## config.mk

```make
export PLATFORM = ihp-sg13g2
export DESIGN_NAME = seq_mult
export DESIGN_NICKNAME = d
export VERILOG_FILES = /design/src/rtl/seq_mult.sv
export SDC_FILE = /design/constraint.sdc
export NUM_CORES = 1
export LEC_CHECK = 0
export BUFFER_PORTS_ARGS = -buffer_cell sg13g2_buf_2
export CELL_PAD_IN_SITES_DETAIL_PLACEMENT = 1
export CELL_PAD_IN_SITES_GLOBAL_PLACEMENT = 2
export CORE_MARGIN = 25
export CORE_UTILIZATION = 41
export CTS_CLUSTER_DIAMETER = 80
export DETAILED_ROUTE_END_ITERATION = 8
export PLACE_DENSITY_LB_ADDON = 0.12
export SKIP_LAST_GASP = 1
export SYNTH_ARGS = -nofsm -noshare
export SYNTH_HDL_FRONTEND = slang
export SYNTH_SLANG_ARGS = --single-unit
```

## constraint.sdc

```tcl
create_clock -name clk -period 3.7 [get_ports clk]
set_clock_uncertainty 0.2 [all_clocks]
set_input_delay 0.555 -clock clk [delete_from_list [all_inputs] [get_ports clk]]
set_output_delay 0.555 -clock clk [all_outputs]
set_load 0.02 [all_outputs]
```

## src/rtl/seq_mult.sv

```systemverilog
// ============================================================================
// Module   : seq_mult (with helper nbits_adder)
// Purpose  : Radix-2 iterative signed multiplier, one N-bit add per clock,
//            start/done handshake, sign applied after magnitude multiply.
// Revision : 1.0 - initial release
// ============================================================================
`default_nettype none

module nbits_adder #(
    parameter int N = 8
) (
    input  logic [N-1:0] a,
    input  logic [N-1:0] b,
    input  logic         CarryIn,
    output logic [N-1:0] sum,
    output logic         CarryOut
);
    assign {CarryOut, sum} = {1'b0, a} + {1'b0, b} + {{N{1'b0}}, CarryIn};
endmodule

module seq_mult #(
    parameter int N = 8
) (
    input  logic           clk,
    input  logic           rst_n,
    input  logic           start,
    input  logic [N-1:0]   a,
    input  logic [N-1:0]   b,
    output logic [2*N-1:0] product,
    output logic           done,
    output logic           busy
);
    localparam int            CW     = (N > 2) ? $clog2(N) : 1;
    localparam logic [N-1:0]   c_ONE  = {{(N-1){1'b0}}, 1'b1};
    localparam logic [2*N-1:0] c_ONE2 = {{(2*N-1){1'b0}}, 1'b1};
    localparam logic [CW-1:0]  c_LAST = CW'(N - 1);
    localparam logic [CW-1:0]  c_INC  = {{(CW-1){1'b0}}, 1'b1};

    typedef enum logic [1:0] {
        S_IDLE = 2'd0,
        S_CALC = 2'd1,
        S_SIGN = 2'd2,
        S_DONE = 2'd3
    } state_t;

    state_t           r_state;
    state_t           w_next;
    logic [N-1:0]     r_mcand;
    logic [N-1:0]     r_mplier;
    logic [N-1:0]     r_acc;
    logic [CW-1:0]    r_cnt;
    logic             r_neg;
    logic [2*N-1:0]   r_product;
    logic             r_done;
    logic             r_busy;

    logic [N-1:0]     w_abs_a;
    logic [N-1:0]     w_abs_b;
    logic [N-1:0]     w_addend;
    logic [N-1:0]     w_sum;
    logic             w_cout;
    logic [2*N-1:0]   w_p;

    // -2^(N-1) negates to itself, which read unsigned is exactly 2^(N-1).
    assign w_abs_a  = a[N-1] ? (~a + c_ONE) : a;
    assign w_abs_b  = b[N-1] ? (~b + c_ONE) : b;
    assign w_addend = r_mplier[0] ? r_mcand : {N{1'b0}};
    assign w_p      = {r_acc, r_mplier};

    nbits_adder #(.N(N)) u_adder (
        .a        (r_acc),
        .b        (w_addend),
        .CarryIn  (1'b0),
        .sum      (w_sum),
        .CarryOut (w_cout)
    );

    always_ff @(posedge clk or negedge rst_n) begin
        if (!rst_n) begin
            r_state <= S_IDLE;
        end else begin
            r_state <= w_next;
        end
    end

    always_comb begin
        w_next = r_state;
        case (r_state)
            S_IDLE:  if (start) w_next = S_CALC;
            S_CALC:  if (r_cnt == c_LAST) w_next = S_SIGN;
            S_SIGN:  w_next = S_DONE;
            S_DONE:  w_next = S_IDLE;
            default: w_next = S_IDLE;
        endcase
    end

    always_ff @(posedge clk or negedge rst_n) begin
        if (!rst_n) begin
            r_mcand   <= '0;
            r_mplier  <= '0;
            r_acc     <= '0;
            r_cnt     <= '0;
            r_neg     <= 1'b0;
            r_product <= '0;
            r_done    <= 1'b0;
            r_busy    <= 1'b0;
        end else begin
            case (r_state)
                S_IDLE: begin
                    if (start) begin
                        r_mcand  <= w_abs_a;
                        r_mplier <= w_abs_b;
                        r_neg    <= a[N-1] ^ b[N-1];
                        r_acc    <= '0;
                        r_cnt    <= '0;
                        r_busy   <= 1'b1;
                    end
                end
                S_CALC: begin
                    // Shift {carry, sum} right into {acc, mplier}.
                    r_acc    <= {w_cout, w_sum[N-1:1]};
                    r_mplier <= {w_sum[0], r_mplier[N-1:1]};
                    r_cnt    <= r_cnt + c_INC;
                end
                S_SIGN: begin
                    r_product <= r_neg ? (~w_p + c_ONE2) : w_p;
                    r_done    <= 1'b1;
                end
                S_DONE: begin
                    r_done <= 1'b0;
                    r_busy <= 1'b0;
                end
                default: begin
                    r_done <= 1'b0;
                    r_busy <= 1'b0;
                end
            endcase
        end
    end

    assign product = r_product;
    assign done    = r_done;
    assign busy    = r_busy;

endmodule

`default_nettype wire

```

Word level (Yosys, flattened, before mapping)
Index checks and enable logic that the tools add are counted.

Output and inout bits: 18. Bits of input ports: 19. Logic and storage cells: 48. Register bits after elaboration: 48.

Add/subtract/negate cells: 5. Mux-type cells: 16. Reductions and logical operators: 8. Bitwise operators: 4. Equality and inequality tests: 6.

Operator list (count): 2-to-1 mux 8 bit (5); case mux 8 bit (2 select lines) (2); adder 16 x 1 -> 16 bit (second input constant) (1); adder 8 x 1 -> 8 bit (second input constant) (2); 2-to-1 mux 16 bit (1); inverter 16 bit (1); inverter 8 bit (2); adder 8 x 8 -> 9 bit (1); case mux 2 bit (4 select lines) (1); AND reduction 2 bit (4); case mux 3 bit (2 select lines) (1); nonzero test 2 bit (3); equality test 2 bit (second input constant) (2); 2-to-1 mux 2 bit (2); != test 2 bit (second input constant) (2); case mux 1 bit (2 select lines) (2); adder 3 x 1 -> 3 bit (second input constant) (1); equality test 3 bit (second input constant) (1); 2-to-1 mux 3 bit (1); equality test 2 x 1 -> 1 bit (second input constant) (1); zero test 2 bit (1); 2-to-1 mux 1 bit (1); bitwise XOR 1 bit (1).

Logic depth before layout (Yosys ltp)
Word-level depth: 5. Mapped depth: 8.

By module
Synthesis repeated with hierarchy kept, for this count alone.

Cell total of the unflattened synthesis: 375. Area total of the unflattened synthesis: 5555.1 µm².

Modules (own cells, without submodules): seq_mult (cells an instance 294, area an instance 4727.8 µm², sequential area each 2351.5 µm², times used 1); nbits_adder (cells an instance 81, area an instance 827.3 µm², sequential area each 0.0 µm², times used 1).

Worst setup path after synthesis
OpenSTA, ideal clock, no wires.

Path kind: input to register. Start: in b[0]. End: reg r_mplier[6]. Slack: 2.143 ns. Arrival: 1.234 ns. Data required time: 3.377 ns. Stages: 7. Cell sequence: nor3_1 -> nor2b_1 -> nor2b_1 -> nor2b_1 -> nor2_1 -> xnor2_1 -> a21oi_1.

Cells in the longest elaborated chain, start to end: 5.

Ends and longest elaborated chain: from (decl) (line 28) `input logic [N-1:0] b,`; inverter 8 bit (line 66) `assign w_abs_b = b[N-1] ? (~b + c_ONE) : b;`; adder 8 x 1 -> 8 bit (line 66); 2-to-1 mux 8 bit (line 66); 2-to-1 mux 8 bit (line 110) `if (start) begin`; case mux 8 bit (2 select lines) (line 108) `case (r_state)`; to (signal assigned) (line 112) `r_mplier <= w_abs_b;`; to (signal assigned) (line 122) `r_mplier <= {w_sum[0], r_mplier[N-1:1]};`; to (decl) (line 49) `logic [N-1:0] r_mplier;`.

Every way passes these cells. The select of a mux whose other input is x is not followed. A chain may end at the register's enable or synchronous reset.

Final worst setup path
Start: reg r_acc[1]. End: reg r_acc[6].

Cells in the longest elaborated chain, start to end: 2.

Ends and longest elaborated chain: from (decl) (line 50) `logic [N-1:0] r_acc;`; from (signal assigned) (line 121) `r_acc <= {w_cout, w_sum[N-1:1]};`; adder 8 x 8 -> 9 bit (line 18) `assign {CarryOut, sum} = {1'b0, a} + {1'b0, b} + {{N{1'b0}}, CarryIn};`; case mux 8 bit (2 select lines) (line 108).

Every way passes these cells.

==> metrics <==
HP Start product[15]$_DFFE_PN0P_; Cell variety after synth 26; worst-skew pair later-pin latency approximately 0.23 ns; max-cap violations 0; via/cell ratio between 6 and 7; CTS Hold Bufs 0; crit path launch r_acc[1]$_DFFE_PN0P_; clk sink count 48; Tap Cells 0; IO buf count 36; Worst Max-Slew Pin Slew 0.4523 ns; gr usage total ~5.2%; post-cts resize count 0; syn avg cell area 15.39 um^2; Top FF cell, synth dfrbpq_1; kind of critical path flop to flop; maximum clock rate approximately 580 MHz; status complete, no violations; layout cell share with drive strength beyond 1 between 10% and 20%; Final Hold Viols 0; fillers between 800 and 900; Design Area, Final about 0.0055 mm^2; setup TNS 0 ns; net total in the final layout around 400; Die H 159.8 um; total grt overflow 0; Synth top area share between 40% and 50%; Placed Cells roughly 370; largest net degree at the start of global routing 9; worst r2r src r_acc[1]$_DFFE_PN0P_; Die X 159.8 um; wire per inst 24.69 um; worst min-delay path class flop to flop; crit path capture type flop; CTS tree done; top cells by area, synth dfrbpq_1 48%, o21ai_1 12%, nand2_1 8.8%; # setup viols final 0; cts bufs inserted 9; Leak between 300 and 400 nW; initial core utilization approximately 43%; Routed Antenna Nets 0; worst-path maximum fanout 7; Residual DRC 0; htree depth 3; first-pass GRT wire length 15410 um; Worst EP arrival 1.64 ns; WHS Path Cells 2; cells after synthesis ~320; total power roughly 2.0 mW; post-DP HPWL about 7500 um; IO Count 37; postcts setup bufs 0; setup ws final 1.962 ns; Max clock buf depth 2; via count around 2300; post-route minimum period approximately 1.7 ns; Initial DRC Count 78; vias in the first global route between 2000 and 3000; flops & latches, synth 48; Clock transition at path regs about 0.05 ns; Post-Layout Cell Count 377; RePlAce Congestion 0.4705; initial antenna violation count 0; placed cell area about 0.0053 mm^2; worst-case reg-to-reg path depth 7; Yosys warnings 1; final WL 9307 um; pre-CTS setup slack around 1.9 ns; core footprint roughly 0.012 mm^2; max-fanout violation count 0; Seq/Total Area, Yosys a little under half; clk root buf buf_4; Max Slew Vio Count 0; n_diodes 0; Yosys top cell by area dfrbpq_1; drt pass-1 iters 4; slew margin rel. 81.96%; Area Overhead vs Synth 10.87%; Worst Path Required between 3 and 4 ns; Setup crit start kind flop; Max rail drop VDD 5.431 mV; final worst-path cycle share between 40% and 50%; area of the die roughly 0.026 mm^2; Synth Net Count 340; Mapped Area around 0.005 mm^2; FP Rows 28; power per cell area roughly 370 mW/mm^2; RSZ-0062 raised after global routing false
[metal layers]
metal   vias to the layer above  track usage, %  wire length [um]
Metal5                        -               0                 0
Metal4                        0               0                39
Metal3                       10           8.857              4410
Metal2                     1043           12.16              4856
Metal1                     1233               -                 -
[cell type report]
class	count	area [um^2]	share of cell area, %
Inverter	12	67.13	1.226
Multi-Input combinational cell	251	2449	44.72
Clock buffer	9	130.6	2.385
Timing Repair Buffer	57	479.0	8.745
Sequential cell	48	2351	42.93
[critical path, stage by stage, from the launching register on]
cell	delay [ns]
dfrbpq_1	0.27
a22oi_1	0.13
o21ai_1	0.24
a21oi_2	0.16
a221oi_1	0.25
a22oi_1	0.17
xnor2_1	0.13
o21ai_1	0.08
[cell usage after synthesis (all sizes together) (4+ instances only)]
| library cell | n |
|---|---|
| a22oi | 4 |
| nor4 | 5 |
| nand3 | 4 |
| xor2 | 18 |
| a21oi | 10 |
| nor2 | 18 |
| dfrbpq | 48 |
| xnor2 | 22 |
| buf | 10 |
| nand2 | 60 |
| o21ai | 64 |
| nand2b | 7 |
| nor3 | 7 |
| or2 | 4 |
| inv | 12 |
| nor2b | 11 |
[state kept, by name, indices dropped and copies added (netlist names)]
name / flops
product: 16
r_acc: 8
r_mcand: 8
r_mplier: 8
r_cnt: 3
r_state: 2
busy: 1
done: 1
r_neg: 1
[per-stage QoR]
stage	hold WS (ns)	util, %
6_report	0.08306	47.50
2_1_floorplan	0.07216	-
4_1_cts	0.08793	47.50
3_3_place_gp	0.07190	46.37
3_5_place_dp	0.07590	46.37
5_1_grt	0.1093	47.50
[where the power goes]
part | total [mW] | switching [mW] | internal, mW
combinational | 0.692 | 0.384 | 0.308
sequential | 1.14 | 0.143 | 0.997
clock | 0.200 | 0.110 | 0.0895
[placed cells by master (no fill, tap or decap)]
master,count
or2_2,2
nor2_1,18
a21o_1,3
and2_1,3
mux2_1,3
o21ai_1,64
nand3_1,4
a22oi_1,4
or3_1,3
and3_1,1
a21oi_2,1
buf_1,21
a221oi_1,2
nor2b_1,11
nand2b_1,7
nand2_1,60
dfrbpq_1,48
xnor2_1,22
a21oi_1,9
xor2_1,18
or2_1,2
buf_2,36
buf_4,9
nand3b_1,2
nor4_1,5
nor3_1,7
inv_1,11
inv_2,1
[cell families (layout without fill, tap and decap cells)]
logic type             Yosys count  count (layout)  synth area share (%)
XOR/XNOR                        40              40                 11.75
buffers and inverters           22              78                 2.828
AO/OA/AOI/OAI                   83              83                 15.94
flip-flops                      48              48                 47.60
multiplexers                     3               3                 1.102
AND/OR/NAND/NOR                125             125                 20.79
[final timing paths]
kind | end | slack, ns
max in group asynchronous | r_acc[2]$_DFFE_PN0P_ | 2.37
setup reg to reg | r_acc[6]$_DFFE_PN0P_ | 1.96
setup / recovery | r_acc[6]$_DFFE_PN0P_ | 1.96
hold reg to reg | product[15]$_DFFE_PN0P_ | 0.08
hold / removal | product[15]$_DFFE_PN0P_ | 0.08
min in group asynchronous | r_cnt[1]$_DFFE_PN0P_ | 0.37
(Power assumes the default switching activity.)
